==> src/rtl/bcd_pkg.sv <==
// Shared BCD definitions: digit type, decade limits and the load clamp helper.
package bcd_pkg;

  typedef logic [3:0] bcd_digit_t;

  localparam bcd_digit_t BCD_MAX = 4'd9;
  localparam bcd_digit_t BCD_MIN = 4'd0;

  // Out-of-range codes (A..F) collapse to 9 so a digit never leaves 0..9.
  function automatic bcd_digit_t bcd_clamp(input bcd_digit_t d);
    return (d > BCD_MAX) ? BCD_MAX : d;
  endfunction

endpackage

==> src/rtl/bcd_digit.sv <==
// Single decade counter stage; cy flags that this stage wraps on the current enabled step.
module bcd_digit
  import bcd_pkg::*;
(
  input  logic       clk,
  input  logic       reset,
  input  logic       en,
  input  logic       up_dn,
  input  logic       load,
  input  logic [3:0] load_val,
  output logic [3:0] q,
  output logic       cy
);

  logic at_lim;

  assign at_lim = up_dn ? (q == BCD_MAX) : (q == BCD_MIN);
  assign cy     = en & at_lim;

  always_ff @(posedge clk) begin
    if (!reset) begin
      q <= BCD_MIN;
    end else if (load) begin
      q <= bcd_clamp(load_val);
    end else if (en) begin
      if (up_dn) q <= at_lim ? BCD_MIN : q + 4'd1;
      else       q <= at_lim ? BCD_MAX : q - 4'd1;
    end
  end

endmodule

==> src/rtl/bcd_counter_n.sv <==
// Multi-digit up/down BCD counter with load, wrap or saturate at terminal count,
// sticky overflow and a one-cycle flag for loads that needed clamping.
module bcd_counter_n
  import bcd_pkg::*;
#(
  parameter int unsigned DIGITS   = 4,
  parameter bit          SATURATE = 1'b0
) (
  input  logic                  clk,
  input  logic                  reset,
  input  logic                  en,
  input  logic                  up_dn,
  input  logic                  load,
  input  logic [4*DIGITS-1:0]   load_val,
  output logic [4*DIGITS-1:0]   count,
  output logic                  tc,
  output logic                  ovf,
  output logic                  load_err
);

  localparam int unsigned W = 4 * DIGITS;

  logic all_max;
  logic all_min;
  logic load_bad;
  logic sat_hold;
  logic carry_out;

  // Terminal-count detection and load range check, one decade at a time.
  always_comb begin
    all_max  = 1'b1;
    all_min  = 1'b1;
    load_bad = 1'b0;
    for (int unsigned k = 0; k < DIGITS; k++) begin
      all_max  = all_max & (count[4*k +: 4] == BCD_MAX);
      all_min  = all_min & (count[4*k +: 4] == BCD_MIN);
      load_bad = load_bad | (load_val[4*k +: 4] > BCD_MAX);
    end
  end

  assign tc       = en & ~load & (up_dn ? all_max : all_min);
  assign sat_hold = SATURATE & tc;

  // Carry ripples stage to stage; saturation freezes the whole chain at its source.
  for (genvar k = 0; k < int'(DIGITS); k++) begin : g_dig
    logic stage_en;
    logic cy;

    if (k == 0) begin : g_lsd
      assign stage_en = en & ~sat_hold;
    end else begin : g_msd
      assign stage_en = g_dig[k-1].cy;
    end

    bcd_digit u_digit (
      .clk      (clk),
      .reset    (reset),
      .en       (stage_en),
      .up_dn    (up_dn),
      .load     (load),
      .load_val (load_val[4*k +: 4]),
      .q        (count[4*k +: 4]),
      .cy       (cy)
    );
  end

  assign carry_out = g_dig[DIGITS-1].cy;

  // A carry out of the top decade is a wrap; sat_hold covers the frozen case.
  always_ff @(posedge clk) begin
    if (!reset) begin
      ovf      <= 1'b0;
      load_err <= 1'b0;
    end else if (load) begin
      ovf      <= 1'b0;
      load_err <= load_bad;
    end else begin
      load_err <= 1'b0;
      if (carry_out | sat_hold) ovf <= 1'b1;
    end
  end

  logic unused_w;
  assign unused_w = ^W;

endmodule
==> config.mk <==
export PLATFORM = asap7
export DESIGN_NAME = bcd_counter_n
export DESIGN_NICKNAME = d
export VERILOG_FILES = /design/src/rtl/bcd_pkg.sv /design/src/rtl/bcd_digit.sv /design/src/rtl/bcd_counter_n.sv
export SDC_FILE = /design/constraint.sdc
export NUM_CORES = 1
export LEC_CHECK = 0
export BUFFER_PORTS_ARGS = -buffer_cell BUFx2_ASAP7_75t_R
export CAP_MARGIN = 20
export CORE_ASPECT_RATIO = 1.5
export CORE_MARGIN = 1
export CORE_UTILIZATION = 56
export CORNER = BC
export CTS_CLUSTER_SIZE = 28
export DETAILED_ROUTE_END_ITERATION = 12
export PLACE_DENSITY = 0.82
export SYNTH_ARGS = -nofsm -noshare
export SYNTH_HDL_FRONTEND = slang
export SYNTH_SLANG_ARGS = --single-unit
==> constraint.sdc <==
# times in ps, capacitances in fF
create_clock -name clk -period 220 [get_ports clk]
set_input_delay 44 -clock clk [delete_from_list [all_inputs] [get_ports clk]]
set_output_delay 44 -clock clk [all_outputs]
set_load 5 [all_outputs]
==> asap7_excerpts/config.mk <==
# Excerpt of asap7/config.mk
# A value set with ?= is a default, which the design's own settings replace.
export DONT_USE_CELLS          = *x1p*_ASAP7* *xp*_ASAP7*
export DONT_USE_CELLS          += SDF* ICG*
export IO_PLACER_H             ?= M4
export IO_PLACER_V             ?= M5
export PLACE_DENSITY ?= 0.60
export MIN_ROUTING_LAYER       ?= M2
export MIN_CLK_ROUTING_LAYER   ?= M4
export MAX_ROUTING_LAYER       ?= M7
==> asap7_excerpts/tech.lef <==
# Excerpt of asap7/lef/asap7_tech_1x_201209.lef
LAYER M2
  TYPE ROUTING ;
  DIRECTION HORIZONTAL ;
  WIDTH 0.018 ;
  PITCH 0.045 0.036 ;
END M2
LAYER M3
  TYPE ROUTING ;
  DIRECTION VERTICAL ;
  PITCH 0.036 ;
  WIDTH 0.018 ;
END M3
LAYER M4
  TYPE ROUTING ;
  DIRECTION HORIZONTAL ;
  PITCH 0.048 ;
  WIDTH 0.024 ;
END M4
LAYER M5
  TYPE ROUTING ;
  DIRECTION VERTICAL ;
  PITCH 0.048 ;
  WIDTH 0.024 ;
END M5
LAYER M6
  TYPE ROUTING ;
  DIRECTION HORIZONTAL ;
  PITCH 0.064 ;
  WIDTH 0.032 ;
END M6
LAYER M7
  TYPE ROUTING ;
  DIRECTION VERTICAL ;
  PITCH 0.064 ;
  WIDTH 0.032 ;
  TYPE ROUTING ;
  DIRECTION VERTICAL ;
END M7
# Excerpt of asap7/lef/asap7sc7p5t_28_R_1x_220121a.lef
SITE asap7sc7p5t
  CLASS CORE ;
  SIZE 0.054 BY 0.270 ;
END asap7sc7p5t
==> asap7_excerpts/setRC.tcl <==
# Excerpt of asap7/setRC.tcl
# kohm/um and fF/um, for estimates until the routed wires are extracted.
set_layer_rc -layer M2 -resistance 4.62311E-02 -capacitance 1.84542E-01
set_layer_rc -layer M3 -resistance 3.63251E-02 -capacitance 1.53955E-01
set_layer_rc -layer M4 -resistance 2.03083E-02 -capacitance 1.89434E-01
set_layer_rc -layer M5 -resistance 1.93005E-02 -capacitance 1.71593E-01
set_layer_rc -layer M6 -resistance 1.18619E-02 -capacitance 1.76146E-01
set_layer_rc -layer M7 -resistance 1.25311E-02 -capacitance 1.47030E-01
set_wire_rc -signal -resistance 3.23151E-02 -capacitance 1.73323E-01
set_wire_rc -clock -resistance 5.13971E-02 -capacitance 1.44549E-01
==> asap7_excerpts/cells.lib <==
/* Excerpt of the cell library that the flow read, with its values unchanged. It holds, for a
   selection of cell families, the type with the most total area after synthesis of run 1. Some
   cells of the worst setup path after layout of run 1 are included. Some of that path's arcs have
   their delay table, with only the index points near the path's slews and loads. The other tables
   are samples, cut to their first index points. Units and nominal conditions, the same in each
   file, are given once. Everything else is left out. */
/* asap7/lib/NLDM/asap7sc7p5t_AO_RVT_FF_nldm_211120.lib.gz */
library (asap7sc7p5t_AO_RVT_FF_nldm_211120) {
  delay_model : table_lookup;
  capacitive_load_unit (1,ff);
  leakage_power_unit : "1pW";
  time_unit : "1ps";
  voltage_unit : "1V";
  input_threshold_pct_fall : 50;
  input_threshold_pct_rise : 50;
  nom_temperature : 0;
  nom_voltage : 0.77;
  output_threshold_pct_fall : 50;
  output_threshold_pct_rise : 50;
  slew_lower_threshold_pct_fall : 10;
  slew_lower_threshold_pct_rise : 10;
  slew_upper_threshold_pct_fall : 90;
  slew_upper_threshold_pct_rise : 90;
  operating_conditions (PVT_0P77V_0C) {
    process : 1;
    temperature : 0;
    voltage : 0.77;
  }
  cell (AO21x1_ASAP7_75t_R) {
    area : 0.08748;
    leakage_power () {
      value : 82.0151;
    }
    pin (Y) {
      direction : output;
      function : "(A1 * A2) + (B)";
      max_capacitance : 46.08;
    }
    pin (A1) {
      direction : input;
      capacitance : 0.620008;
      rise_capacitance : 0.620008;
      fall_capacitance : 0.611597;
    }
    pin (A2) {
      direction : input;
      capacitance : 0.634173;
      rise_capacitance : 0.634173;
      fall_capacitance : 0.634001;
    }
    pin (B) {
      direction : input;
      capacitance : 0.634463;
      rise_capacitance : 0.626818;
      fall_capacitance : 0.634463;
    }
  }
}
/* asap7/lib/NLDM/asap7sc7p5t_INVBUF_RVT_FF_nldm_220122.lib.gz */
library (asap7sc7p5t_INVBUF_RVT_FF_nldm_211120) {
  lu_table_template (delay_template_7x7_x1) {
    variable_1 : input_net_transition;
    variable_2 : total_output_net_capacitance;
  }
  cell (BUFx3_ASAP7_75t_R) {
    area : 0.08748;
    pin (Y) {
      direction : output;
      function : "A";
      max_capacitance : 92.16;
      timing () {
        related_pin : "A";
        timing_sense : positive_unate;
        timing_type : combinational;
        cell_fall (delay_template_7x7_x1) {
          index_1 ("5, 10, 20, 40");
          index_2 ("1.44, 2.88");
          values ( \
            "12.1753, 13.7857", \
            "13.7892, 15.4008", \
            "16.8735, 18.4813", \
            "21.4569, 23.1935" \
          );
        }
      }
    }
    pin (A) {
      direction : input;
      capacitance : 0.693513;
      rise_capacitance : 0.693366;
      fall_capacitance : 0.693513;
    }
  }
  cell (INVx3_ASAP7_75t_R) {
    area : 0.0729;
    pin (Y) {
      direction : output;
      function : "!A";
      max_capacitance : 92.16;
      timing () {
        related_pin : "A";
        timing_sense : negative_unate;
        timing_type : combinational;
        cell_rise (delay_template_7x7_x1) {
          index_1 ("5, 10");
          index_2 ("1.44, 2.88");
          values ( \
            "4.33433, 5.65107", \
            "5.52383, 7.24391" \
          );
        }
      }
    }
    pin (A) {
      direction : input;
      capacitance : 1.95945;
      rise_capacitance : 1.95867;
      fall_capacitance : 1.95945;
    }
  }
}
/* asap7/lib/NLDM/asap7sc7p5t_OA_RVT_FF_nldm_211120.lib.gz */
library (asap7sc7p5t_OA_RVT_FF_nldm_211120) {
  lu_table_template (delay_template_7x7_x1) {
    variable_1 : input_net_transition;
    variable_2 : total_output_net_capacitance;
  }
  cell (OA21x2_ASAP7_75t_R) {
    area : 0.10206;
    leakage_power () {
      value : 118.393;
    }
    pin (Y) {
      direction : output;
      function : "(A1 * B) + (A2 * B)";
      max_capacitance : 92.16;
      timing () {
        related_pin : "A2";
        timing_sense : positive_unate;
        timing_type : combinational;
        cell_rise (delay_template_7x7_x1) {
          index_1 ("10, 20, 40");
          index_2 ("1.44, 2.88, 5.76");
          values ( \
            "16.5926, 19.1316, 23.4977", \
            "19.3188, 21.8512, 26.2193", \
            "23.0486, 25.6471, 30.0836" \
          );
        }
      }
    }
    pin (A1) {
      direction : input;
      capacitance : 0.618357;
      rise_capacitance : 0.61012;
      fall_capacitance : 0.618357;
    }
    pin (A2) {
      direction : input;
      capacitance : 0.64849;
      rise_capacitance : 0.64849;
      fall_capacitance : 0.648421;
    }
    pin (B) {
      direction : input;
      capacitance : 0.636321;
      rise_capacitance : 0.636321;
      fall_capacitance : 0.629252;
    }
  }
}
/* asap7/lib/NLDM/asap7sc7p5t_SIMPLE_RVT_FF_nldm_211120.lib.gz */
library (asap7sc7p5t_SIMPLE_RVT_FF_nldm_250407) {
  lu_table_template (delay_template_7x7) {
    variable_1 : input_net_transition;
    variable_2 : total_output_net_capacitance;
  }
  cell (AND3x1_ASAP7_75t_R) {
    area : 0.08748;
    cell_leakage_power : 64.4823;
    leakage_power () {
      value : 64.4823;
    }
    pin (Y) {
      direction : output;
      function : "(A * B * C)";
      max_capacitance : 46.08;
    }
    pin (A) {
      direction : input;
      capacitance : 0.653322;
      rise_capacitance : 0.652422;
      fall_capacitance : 0.653322;
    }
    pin (B) {
      direction : input;
      capacitance : 0.612447;
      rise_capacitance : 0.612447;
      fall_capacitance : 0.601276;
    }
    pin (C) {
      direction : input;
      capacitance : 0.645417;
      rise_capacitance : 0.645417;
      fall_capacitance : 0.633478;
    }
  }
  cell (AND4x1_ASAP7_75t_R) {
    area : 0.10206;
    pin (Y) {
      direction : output;
      function : "(A * B * C * D)";
      max_capacitance : 46.08;
      timing () {
        related_pin : "C";
        timing_sense : positive_unate;
        timing_type : combinational;
        cell_rise (delay_template_7x7) {
          index_1 ("10, 20");
          index_2 ("0.72, 1.44, 2.88");
          values ( \
            "21.9798, 24.868, 29.7015", \
            "23.4164, 26.2972, 31.1271" \
          );
        }
      }
    }
    pin (A) {
      direction : input;
      capacitance : 0.65759;
      rise_capacitance : 0.656388;
      fall_capacitance : 0.65759;
    }
    pin (B) {
      direction : input;
      capacitance : 0.613859;
      rise_capacitance : 0.613859;
      fall_capacitance : 0.603316;
    }
    pin (C) {
      direction : input;
      capacitance : 0.612111;
      rise_capacitance : 0.612111;
      fall_capacitance : 0.600632;
    }
    pin (D) {
      direction : input;
      capacitance : 0.630056;
      rise_capacitance : 0.630056;
      fall_capacitance : 0.617848;
    }
  }
  cell (OR3x1_ASAP7_75t_R) {
    area : 0.08748;
    cell_leakage_power : 72.8067;
    leakage_power () {
      value : 72.8067;
    }
    pin (Y) {
      direction : output;
      function : "(A) + (B) + (C)";
      max_capacitance : 46.08;
    }
    pin (A) {
      direction : input;
      capacitance : 0.653695;
      rise_capacitance : 0.653695;
      fall_capacitance : 0.652467;
    }
    pin (B) {
      direction : input;
      capacitance : 0.613187;
      rise_capacitance : 0.60146;
      fall_capacitance : 0.613187;
    }
    pin (C) {
      direction : input;
      capacitance : 0.646268;
      rise_capacitance : 0.633163;
      fall_capacitance : 0.646268;
    }
  }
}
/* asap7/lib/NLDM/asap7sc7p5t_SEQ_RVT_FF_nldm_220123.lib */
library (asap7sc7p5t_SEQ_RVT_FF_nldm_220123) {
  lu_table_template (delay_template_7x7) {
    variable_1 : input_net_transition;
    variable_2 : total_output_net_capacitance;
  }
  power_lut_template (passive_power_template_7x1) {
    variable_1 : input_transition_time;
  }
  cell (DFFHQNx1_ASAP7_75t_R) {
    area : 0.2916;
    leakage_power () {
      value : 150.698;
    }
    pin (QN) {
      direction : output;
      function : "IQN";
      max_capacitance : 46.08;
      timing () {
        related_pin : "CLK";
        timing_sense : non_unate;
        timing_type : rising_edge;
        cell_fall (delay_template_7x7) {
          index_1 ("20, 40");
          index_2 ("1.44, 2.88, 5.76");
          values ( \
            "40.0331, 45.8049, 54.6668", \
            "43.9543, 49.7248, 58.5865" \
          );
        }
      }
    }
    pin (CLK) {
      direction : input;
      capacitance : 0.52201;
      rise_capacitance : 0.517449;
      fall_capacitance : 0.52201;
      internal_power () {
        when : "(!D * !QN)";
        fall_power (passive_power_template_7x1) {
          index_1 ("5, 10, 20");
          values ( \
            "0.729938, 0.724046, 0.718802" \
          );
        }
      }
    }
    pin (D) {
      direction : input;
      capacitance : 0.62135;
      rise_capacitance : 0.62135;
      fall_capacitance : 0.619256;
    }
    ff (IQN,IQNN) {
      clocked_on : "CLK";
      next_state : "!D";
    }
  }
}
# [Use of the excerpt's cells after synthesis of run 1]
[synth_cell_usage] lib_cell="DFFHQNx1" count=18 area_um2=5.249
[synth_cell_usage] lib_cell="OA21x2" count=23 area_um2=2.347
[synth_cell_usage] lib_cell="AND3x1" count=20 area_um2=1.750
[synth_cell_usage] lib_cell="AND4x1" count=16 area_um2=1.633
[synth_cell_usage] lib_cell="AO21x1" count=14 area_um2=1.225
[synth_cell_usage] lib_cell="OR3x1" count=14 area_um2=1.225
[synth_cell_usage] lib_cell="BUFx3" count=4 area_um2=0.350
[synth_cell_usage] lib_cell="INVx3" count=1 area_um2=0.073
[synth_cell_usage] lib_cell="types not in the excerpt (30)" count=118 area_um2=12.553
[synth_cell_usage] lib_cell="total" count=228 area_um2=26.404

# [Slew, load and delay along the final worst setup path of run 1]
# With extracted wires. A load is pins plus wire; the timer also models wire resistance, so a delay can differ from the table's value at that load.
[layout_launch] kind="register to output" launch_clock_arrival_ps=32.6
[layout_path_arcs] lib_cell="DFFHQNx1" arc="CLK->QN" edges="rise->fall" wire_delay_in_ps=0.0 in_slew_ps=22.1 fanout=2 load_cap_fF=1.45 arc_delay_ps=40.5
[layout_path_arcs] lib_cell="BUFx3" arc="A->Y" edges="fall->fall" wire_delay_in_ps=0.0 in_slew_ps=17.4 fanout=1 load_cap_fF=2.32 arc_delay_ps=16.9
[layout_path_arcs] lib_cell="INVx3" arc="A->Y" edges="fall->rise" wire_delay_in_ps=0.4 in_slew_ps=7.8 fanout=2 load_cap_fF=1.91 arc_delay_ps=5.5
[layout_path_arcs] lib_cell="AND5x2" arc="D->Y" edges="rise->rise" wire_delay_in_ps=0.1 in_slew_ps=6.4 fanout=2 load_cap_fF=1.90 arc_delay_ps=29.9
[layout_path_arcs] lib_cell="AND4x1" arc="C->Y" edges="rise->rise" wire_delay_in_ps=0.2 in_slew_ps=13.7 fanout=1 load_cap_fF=0.77 arc_delay_ps=22.7
[layout_path_arcs] lib_cell="OA21x2" arc="A2->Y" edges="rise->rise" wire_delay_in_ps=0.1 in_slew_ps=10.6 fanout=1 load_cap_fF=1.42 arc_delay_ps=16.7
[layout_path_arcs] lib_cell="BUFx6f" arc="A->Y" edges="rise->rise" wire_delay_in_ps=0.1 in_slew_ps=8.6 fanout=1 load_cap_fF=5.27 arc_delay_ps=13.5
[layout_capture] arrival_ps=179.6 required_time_ps=176.0 setup_slack_ps=-3.6

==> metrics.txt, run 1 <==
CP Class flip-flop to primary output; Worst Path Max Fanout 2; Die X 7.61 um; Setup-failing EPs final 1; number of diodes 0; Final Net Count 297; worst hold endpoint g_dig[0].u_digit.q[2]$_SDFFE_PN0P_; commonest cells after routing, fill and taps aside 41 x BUFx2, 25 x BUFx3, 23 x OA21x2; H-tree depth 1; Clock Skews 2.41 ps; clock power share 13.7%; clock latency at the later pin of the worst-skew pair 33 ps; TritonCTS Buffers 3; WP data required ~180 ps; Placer Congestion 0.549; peak supply drop 6680 uV; crit end category primary output; num rows 30; I/O Buffers 39; clock sink count 18; Leakage 20.7 nW; Worst-Margin Slew 60.8 ps; # DRC 0; Area contributors post-synth DFFHQNx1 20%, OA21x2 8.9%, AND3x1 6.6%; Sw Ratio 37.7%; FILL cells roughly 270; 1st-iter DRT viols 68; Post-Place Setup Slack 9.67 ps; Core ar. 45.1 um^2; Comb pwr share approximately 50%; reg2reg end g_dig[3].u_digit.q[0]$_SDFFE_PN0P_; Flop pwr share 37.0%; worst relative slew slack 81.0%; internal power 256 uW; first-pass GRT wire length 944 um; Tcrit/Tclk final 102%; minimum clock period 224 ps; Worst Slack Setup Final -3.62 ps; Critical Path Source Type flip-flop; global route overflow 0; synth unique cells 38; routed len/inst 1.75 um; vias in the first global route approximately 2.2k; Final Max Tran Viols 0; Die Y 10.4 um; DR WL M4 57 um; CTS tree done; starting density of the core 58.6%; share of cells above drive strength 1 48.9%; largest net degree at the start of global routing 21; Vias 2,310; top cell type's share of synthesized area 19.9%; Cell Count Post-Placement 323; Final Hold Fails 0; max_cap viols 0; Synth Instances 228; Reg-to-Reg Start g_dig[1].u_digit.q[0]$_SDFFE_PN0P_; Initial DRT Pass Iterations 4; area growth from synthesis to layout 19.6%; Syn Nets 249; hpwl dp approximately 450 um; Ys Warns 1; total track usage 8.97%; r2r worst-path depth 6; Hold WC Path Type input port to flip-flop; full die area just under 80 um^2; #FFs+latches synth 18; overall routed net length 583 um; Syn Std Cell Area 26.4 um^2; power per cell area ~13,000 nW/um^2; most common cell after layout, fill and taps aside BUFx2; M2 wire length 194 um; RSZ-0062 raised after global routing true; status finished with violations; Fmax 4.47 GHz; fin cells 334; Worst Hold Margin between 30 and 40 ps; HP Start load_val[2]; sequential area share after synthesis ~20%; Avg Inst Size Synth approximately 0.12 um^2; Min-Delay Path Depth 3; crit path DAT approximately 180 ps; post-route antenna net violation count 0; clock tree buffer depth 2; failing checks setup timing; NetSw 154 uW; IO Pins 40; Vias/cell 6.92; CTS Root Cell BUFx2; clock slew at reported path FFs 22 ps; routed length on M3 311 um; Synth area leader DFFHQNx1; R2R Setup Slk approximately 28 ps
synth_stat cells (all sizes together):
master,count
AND2,3
AND3,20
AND4,16
AND5,3
AO21,15
AO22,1
AO221,3
AO32,2
AOI211,2
AOI22,1
BUF,22
DFFHQN,18
INV,25
NAND2,11
NOR2,9
OA21,23
OA211,12
OA31,1
OAI21,6
OAI22,2
OR3,15
OR4,7
OR5,1
XNOR2,8
XOR2,2
worst max path at each step:
stage,from,to,slack [ps],cells after the start
2_1_floorplan,g_dig[3].u_digit.q[3]$_SDFFE_PN0P_,tc,25,5
3_3_place_gp,up_dn,g_dig[3].u_digit.q[0]$_SDFFE_PN0P_,11,7
3_5_place_dp,up_dn,g_dig[3].u_digit.q[0]$_SDFFE_PN0P_,10,7
4_1_cts,g_dig[2].u_digit.q[3]$_SDFFE_PN0P_,tc,-4,4
5_1_grt,g_dig[2].u_digit.q[0]$_SDFFE_PN0P_,tc,-7,6
6_report,g_dig[2].u_digit.q[0]$_SDFFE_PN0P_,tc,-4,6
per-stage QoR:
stage | cell area, um^2 | total power, mW | TNS (ps) | util, %
after floorplan | 26.4 | 0.319 | 0 | -
after global placement | 30.5 | 0.350 | 0 | 67.8
after detailed placement | 30.5 | 0.350 | 0 | 67.8
after CTS | 31.3 | 0.407 | -3.80 | 69.4
after global routing | 31.6 | 0.421 | -7.25 | 70.1
final | 31.6 | 0.410 | -3.62 | 70.1
flip-flops by register name (all words and copies together), names as in the netlist:
name	cells
g_dig.u_digit.q	16
load_err	1
ovf	1
per-layer routing:
metal | global-route usage, % | up-vias | part of all wire, %
M1 | - | 918 | -
M2 | 18.3 | 1222 | 33
M3 | 19.9 | 153 | 53
M4 | 1.71 | 17 | 9.8
M5 | 3.14 | 0 | 3.4
M6 | 0 | 0 | 0
M7 | 0 | - | 0
power groups by stage:
stage	logic (mW)	clock network (mW)	registers, mW
detailed placement	0.193	0	0.157
floorplan	0.175	0	0.144
CTS	0.199	0.0562	0.152
finish	0.202	0.0562	0.152
global placement	0.192	0	0.158
global route	0.209	0.0595	0.152
worst max-delay path, cell delays in order (launching register included):
cell	delay (ps)
DFFHQNx1	40
BUFx3	17
INVx3	5
AND5x2	30
AND4x1	23
OA21x2	17
BUFx6f	14
timing repair:
action	CTS	global route
setup buffers	5	3
pin swaps	1	1
hold buffers	0	0
resized for setup	5	2
endpoints found under the setup margin	1	1
gates cloned	0	0
layout make-up:
| cell class | count | area, um^2 | area share (%) |
|---|---|---|---|
| Timing Repair Buffer | 65 | 5.25 | 16.6 |
| Multi-Input combinational cell | 163 | 17.5 | 55.4 |
| Sequential cell | 18 | 5.31 | 16.8 |
| Inverter | 25 | 1.55 | 4.89 |
| Clock buffer | 3 | 0.219 | 0.693 |
| Tap cell | 60 | 1.75 | 5.54 |
kinds of logic (layout without fill, tap and decap cells):
family / after synthesis / after routing / share of synthesized area (%)
compound gates: 68 / 68 / 28.7
xor+xnor: 10 / 10 / 6.13
buf+inv: 47 / 93 / 13.8
flops: 18 / 18 / 19.9
simple gates: 85 / 85 / 31.5
Power figures use the tool's default switching activity.
==> run 2: changes to the inputs <==
--- a/config.mk
+++ b/config.mk
@@ -9,11 +9,13 @@
 export CAP_MARGIN = 20
 export CORE_ASPECT_RATIO = 1.5
 export CORE_MARGIN = 1
-export CORE_UTILIZATION = 56
+export CORE_UTILIZATION = 61
 export CORNER = BC
 export CTS_CLUSTER_SIZE = 28
 export DETAILED_ROUTE_END_ITERATION = 12
-export PLACE_DENSITY = 0.82
+export PLACE_DENSITY = 0.88
 export SYNTH_ARGS = -nofsm -noshare
 export SYNTH_HDL_FRONTEND = slang
+export SYNTH_HIERARCHICAL = 1
+export SYNTH_MINIMUM_KEEP_SIZE = 0
 export SYNTH_SLANG_ARGS = --single-unit
==> constraint.sdc (replaced) <==
# times in ps, capacitances in fF
create_clock -name clk -period 270 [get_ports clk]
set_input_delay 54 -clock clk [delete_from_list [all_inputs] [get_ports clk]]
set_output_delay 54 -clock clk [all_outputs]
set_load 5 [all_outputs]
==> run 2 against run 1 <==
Against the previous run:
- the run now ends clean
- non-clock buffer count shrank 14
- final area decreased by 1.6%
- sequential power fell by 20%
- final cell count shrank 1.5%
- via count down 1.7%
- flip-flop and latch count unchanged
- setup slack improved by 10 ps
- clock power up 7.5%
- first-iteration DRC count is 15% higher
==> metrics.txt, run 2 <==
Final Hold Fails 0; Worst Path Max Fanout 9; clock latency at the later pin of the worst-skew pair 35 ps; largest net degree at the start of global routing 35; asr flop ratio synth 0%; H-tree depth 1; Hold WC Path Type input port to flip-flop; Tcrit/Tclk final 97.5%; Top FF cell, synth DFFHQNx1; synth unique cells 26; status complete, no violations; CTS tree done; routed len/inst 1.69 um; Max Used Layer M5; clock sink count 18; Setup-failing EPs final 0; Reg-to-Reg Start g_dig[0].u_digit/q[3]$_SDFFE_PN0P_; Worst Slack Setup Final 6.74 ps; Vias approximately 2.3k; Placer Congestion 0.547; sequential area share after synthesis 19.7%; minimum clock period 263 ps; #FFs+latches synth 18; top-count cell post-synth AND3x1; peak supply drop 4880 uV; Clock Skews 2.40 ps; global route overflow 0; M2 wire length about 190 um; Ys Warns 36; IO Pins 40; full die area between 70 and 80 um^2; crit path DAT 209 ps; most common cell after layout, fill and taps aside BUFx2; final core utilization 74.3%; Core ar. 41.9 um^2; Syn Nets 253; top cell type's share of synthesized area approximately 20%; Area contributors post-synth DFFHQNx1 20%, AND3x1 9.9%, OA21x2 9.2%; overall routed net length 557 um; CP startpoint g_dig[3].u_digit/q[0]$_SDFFE_PN0P_; CP Class flip-flop to primary output; Syn Std Cell Area 26.6 um^2; max reg flops 16; commonest cells after routing, fill and taps aside 42 x BUFx2, 30 x AND3x1, 24 x OA21x2; Die Y 10.1 um; DR WL M4 between 40 and 50 um; area growth from synthesis to layout 16.9%; first-pass GRT wire length 912 um; max_cap viols 0; Initial DRT Pass Iterations 2; CTS Root Cell BUFx2; clock tree buffer depth 2; # DRC 0; Leakage 19.9 nW; Critical Path Source Type flip-flop; Vias/cell 6.90; Worst-Margin Slew 62.8 ps; Post-Place Setup Slack 9.61 ps; 1st-iter DRT viols 78; RSZ-0062 raised after global routing false; routed length on M3 293 um; I/O Buffers 39; WP data required 216 ps; clock slew at reported path FFs 27 ps; Synth area leader DFFHQNx1; Die X about 7.4 um; Synth Instances 232; Worst Hold Margin 52.1 ps; Largest regs g_dig.u_digit/q x16, load_err x1, ovf x1; share of cells above drive strength 1 51.3%; setup TNS 0 ps; vias in the first global route 2,176; CTS resizes 0; num rows 29; crit end category primary output; Largest Register g_dig.u_digit/q; post-CTS setup buffer count 0; starting density of the core 63.5%; HP Start reset; worst relative slew slack about four fifths; Avg Inst Size Synth 0.115 um^2; Final Net Count between 200 and 300; post-route antenna net violation count 0; total track usage 9.51%; TritonCTS Buffers 3; Hold Buf Count CTS 0; Final Max Tran Viols 0; most frequent cells after synthesis 30 x AND3x1, 24 x INVx1, 24 x OA21x2; power per cell area just over 10,000 nW/um^2; number of diodes 0; Fmax 3.80 GHz; hpwl dp 433 um
[run 2: cell types whose count changed after synthesis, sizes merged, moves of 6 or more]
cell   previous run  this run
AND3             20        30
BUF              22        16
INV              25        36
NAND2            11         4
NOR2              9         0
XOR2              2         8
[run 2: final timing paths]
check	end	slack, ps	cells after the start
worst max-delay path	tc	7	5
worst min register to register	ovf$_SDFFE_PP0P_	52	2
worst max register to register	g_dig[3].u_digit/q[1]$_SDFFE_PN0P_	30	10
worst min-delay path	load_err$_SDFF_PN0_	52	2
[run 2: stage by stage]
stage                     total power, mW  cell area (um^2)  cells
after floorplan                     0.234              26.9    232
after global placement              0.260              30.7    325
after detailed placement            0.261              30.7    325
after CTS                           0.317              31.1    329
after global routing                0.327              31.1    329
final                               0.318              31.1    329
[run 2: routing by layer]
layer,up-vias,track usage (%)
M5,0,3.65
M3,142,20.7
M1,910,-
M4,19,2.05
M7,-,0
M6,0,0
M2,1199,19.3
[run 2: cell type report]
| cell class | count | area [um^2] |
|---|---|---|
| Timing Repair Buffer | 51 | 3.95 |
| Clock buffer | 4 | 0.335 |
| Sequential cell | 18 | 5.25 |
| Inverter | 36 | 1.78 |
| Tap cell | 58 | 1.69 |
| Fill cell | 242 | 10.8 |
| Multi-Input combinational cell | 162 | 18.1 |
[run 2: critical path, cell delays in order, from the launching register on]
cell and delay, ps:
DFFHQNx1 65, INVx2 18, OR4x1 28, OR4x1 28, AOI211x1 12, BUFx2 22
[run 2: cell families after synthesis]
group           after synthesis  synth area share, %
flops                        18                 19.7
simple gates                 84                 30.9
xor+xnor                     12                 7.24
compound gates               66                 29.8
buf+inv                      52                 12.3
[run 2: where the power goes]
group | switching [mW] | internal [mW] | leakage, nW
Sequential | 0.0136 | 0.108 | 2.89
Combinational | 0.0681 | 0.0686 | 16.7
Clock | 0.0363 | 0.0240 | 0.217
Total | 0.118 | 0.200 | 19.9
==> run 3: changes to the inputs <==
--- a/config.mk
+++ b/config.mk
@@ -9,11 +9,11 @@
 export CAP_MARGIN = 20
 export CORE_ASPECT_RATIO = 1.5
 export CORE_MARGIN = 1
-export CORE_UTILIZATION = 61
+export CORE_UTILIZATION = 40
 export CORNER = BC
 export CTS_CLUSTER_SIZE = 28
 export DETAILED_ROUTE_END_ITERATION = 12
-export PLACE_DENSITY = 0.88
+export SETUP_SLACK_MARGIN = 10.0
 export SYNTH_ARGS = -nofsm -noshare
 export SYNTH_HDL_FRONTEND = slang
 export SYNTH_HIERARCHICAL = 1
==> run 3 against run 2 <==
Against the previous run:
- via count is 0.70% lower
- register-to-register slack about the same
- final cell count up 6.1%
- die area rose by 39%
- sequential power about the same
- final area is 3.5% higher
- first-iteration DRC count down 50%
- largest power group unchanged
- wire length is 7.4% higher
- non-clock buffer count rose by 6
- global-route usage shrank 2.4 points
- clock power about the same
- fmax increased by 4.2%
==> metrics.txt, run 3 (synthesis results as in run 2) <==
largest net degree at the start of global routing 23; CTS tree done; Final Net Count 299; multi-input logic area 18.1 um^2; clock power share between 10% and 20%; Worst path max stage delay 57 ps; Final Max Tran Viols 0; DR WL M4 roughly 37 um; delay-heaviest family, CP simple AND/OR/NAND/NOR gates; commonest cells after routing, fill and taps aside 42 x BUFx2, 30 x AND3x1, 24 x OA21x2; clock latency at the later pin of the worst-skew pair 35 ps; minimum clock period 253 ps; routed len/inst 1.71 um; area occupied by registers 5.34 um^2; max reg flops 16; crit end category primary output; Largest regs g_dig.u_digit/q x16, load_err x1, ovf x1; clock sink count 18; Setup-failing EPs final 0; Worst-Margin Slew ~58 ps; CP Buf/Inv Count 2; Initial DRT Pass Iterations 4; power per cell area around 10,000 nW/um^2; number of diodes 0; worst relative slew slack approximately four fifths; Worst Slack Setup Final 17.3 ps; TritonCTS Buffers 3; full die area 104 um^2; HP Start reset; Crit-path slowest cell DFFHQNx2; Hold Buf Count CTS 0; Placed Area around 31 um^2; r2r worst-path depth 10; # DRC 0; Die Y between 10 and 15 um; 1st-iter DRT viols 39; Reg-to-Reg Start g_dig[0].u_digit/q[3]$_SDFFE_PN0P_; clock tree buffer depth 2; M2 wire length ~230 um; crit-path cells INVx2 -> OR3x1 -> OR5x1 -> AOI211x1 -> BUFx2; Leakage 20.7 nW; hpwl dp approximately 460 um; Critical Path Source Type flip-flop; cell area after layout 32.2 um^2; total track usage 7.12%; overall routed net length 598 um; IO Pins 40; Placer Congestion 0.518; Core ar. 64.0 um^2; R2R Setup Slk 30 ps; routed length on M3 between 300 and 400 um; area growth from synthesis to layout 20.9%; reg2reg end g_dig[3].u_digit/q[1]$_SDFFE_PN0P_; worst hold endpoint load_err$_SDFF_PN0_; CP Class flip-flop to primary output; vias in the first global route 2,124; num rows 36; fin cells 349; share of cells above drive strength 1 between 50% and 60%; final core utilization 50.2%; WP data required 216 ps; Fmax ~4.0 GHz; Hold WC Path Type input port to flip-flop; NetSw 119 uW; Worst Path Max Fanout 7; Largest Register g_dig.u_digit/q; Vias/cell between 6 and 7; starting density of the core 41.5%; most common cell after layout, fill and taps aside BUFx2; internal power 204 uW; status complete, no violations; Cell Count Post-Placement approximately 340; post-route antenna net violation count 0; max_cap viols 0; Vias 2,254; global route overflow 0; Power Total approximately 320 uW; Post-Place Setup Slack approximately 10 ps; clock slew at reported path FFs approximately 27 ps; FILL cells 397; Die X 8.66 um; H-tree depth 1; Flop pwr share 37.5%; Sw Ratio 36.8%; I/O Buffers 39; Final Hold Fails 0; Clock Skews 2.58 ps; Tcrit/Tclk final 93.6%; CTS Root Cell BUFx2; first-pass GRT wire length 974 um; RSZ-0062 raised after global routing false; crit path DAT 199 ps; CP Depth 5; Comb pwr share a little over two fifths; peak supply drop 1870 uV; Min-Delay Path Depth 2
[run 3: worst register-to-register path, stage by stage, from the launching register on]
cell and delay [ps]:
DFFHQNx1 54, INVx2 12, AND3x1 19, OA21x2 17, AND3x1 18, OA21x2 17
AND3x1 18, OA21x2 25, OA211x2 23, AO21x1 12, OA211x2 19
[run 3: worst max-delay path by stage]
stage / startpoint / slack, ps / end
after floorplan: g_dig[0].u_digit/q[3]$_SDFFE_PN0P_ / -10 / ovf$_SDFFE_PP0P_
after global placement: up_dn / 11 / g_dig[3].u_digit/q[1]$_SDFFE_PN0P_
after detailed placement: up_dn / 10 / g_dig[3].u_digit/q[1]$_SDFFE_PN0P_
after CTS: g_dig[2].u_digit/q[2]$_SDFFE_PN0P_ / 12 / tc
after global routing: g_dig[0].u_digit/q[2]$_SDFFE_PN0P_ / 9 / tc
final: g_dig[3].u_digit/q[2]$_SDFFE_PN0P_ / 17 / tc
[run 3: layout make-up]
| cell class | instances | share of cell area [%] |
|---|---|---|
| Inverter | 36 | 5.53 |
| Sequential cell | 18 | 16.6 |
| Clock buffer | 4 | 1.04 |
| Timing Repair Buffer | 57 | 14.1 |
| Tap cell | 72 | 6.53 |
| Multi-Input combinational cell | 162 | 56.2 |
[run 3: power groups by stage]
stage,Combinational [mW],Sequential (mW),Clock [mW]
6_report,0.142,0.121,0.0605
5_1_grt,0.148,0.122,0.0641
4_1_cts,0.137,0.122,0.0611
3_5_place_dp,0.137,0.125,0
3_3_place_gp,0.137,0.125,0
2_1_floorplan,0.119,0.115,0
[run 3: per-layer routing]
metal	global-route usage [%]	part of all wire (%)	up-vias
M7	0	0	-
M1	-	-	922
M4	1.80	6.2	18
M5	2.68	3.5	0
M6	0	0	0
M2	14.5	38	1224
M3	15.4	53	90
[run 3: through the flow]
stage / TNS (ps) / hold slack, ps
2_1_floorplan: -24.6 / 53.5
3_3_place_gp: 0 / 51.3
3_5_place_dp: 0 / 51.3
4_1_cts: 0 / 51.6
5_1_grt: 0 / 52.5
6_report: 0 / 51.9
[run 3: timing repair]
item / in CTS / in global routing
setup buffers: 0 / 6
setup endpoints to repair: 1 / 1
hold endpoints to repair: 0 / 0
gates resized for setup: 3 / 3
pin swaps: 0 / 0
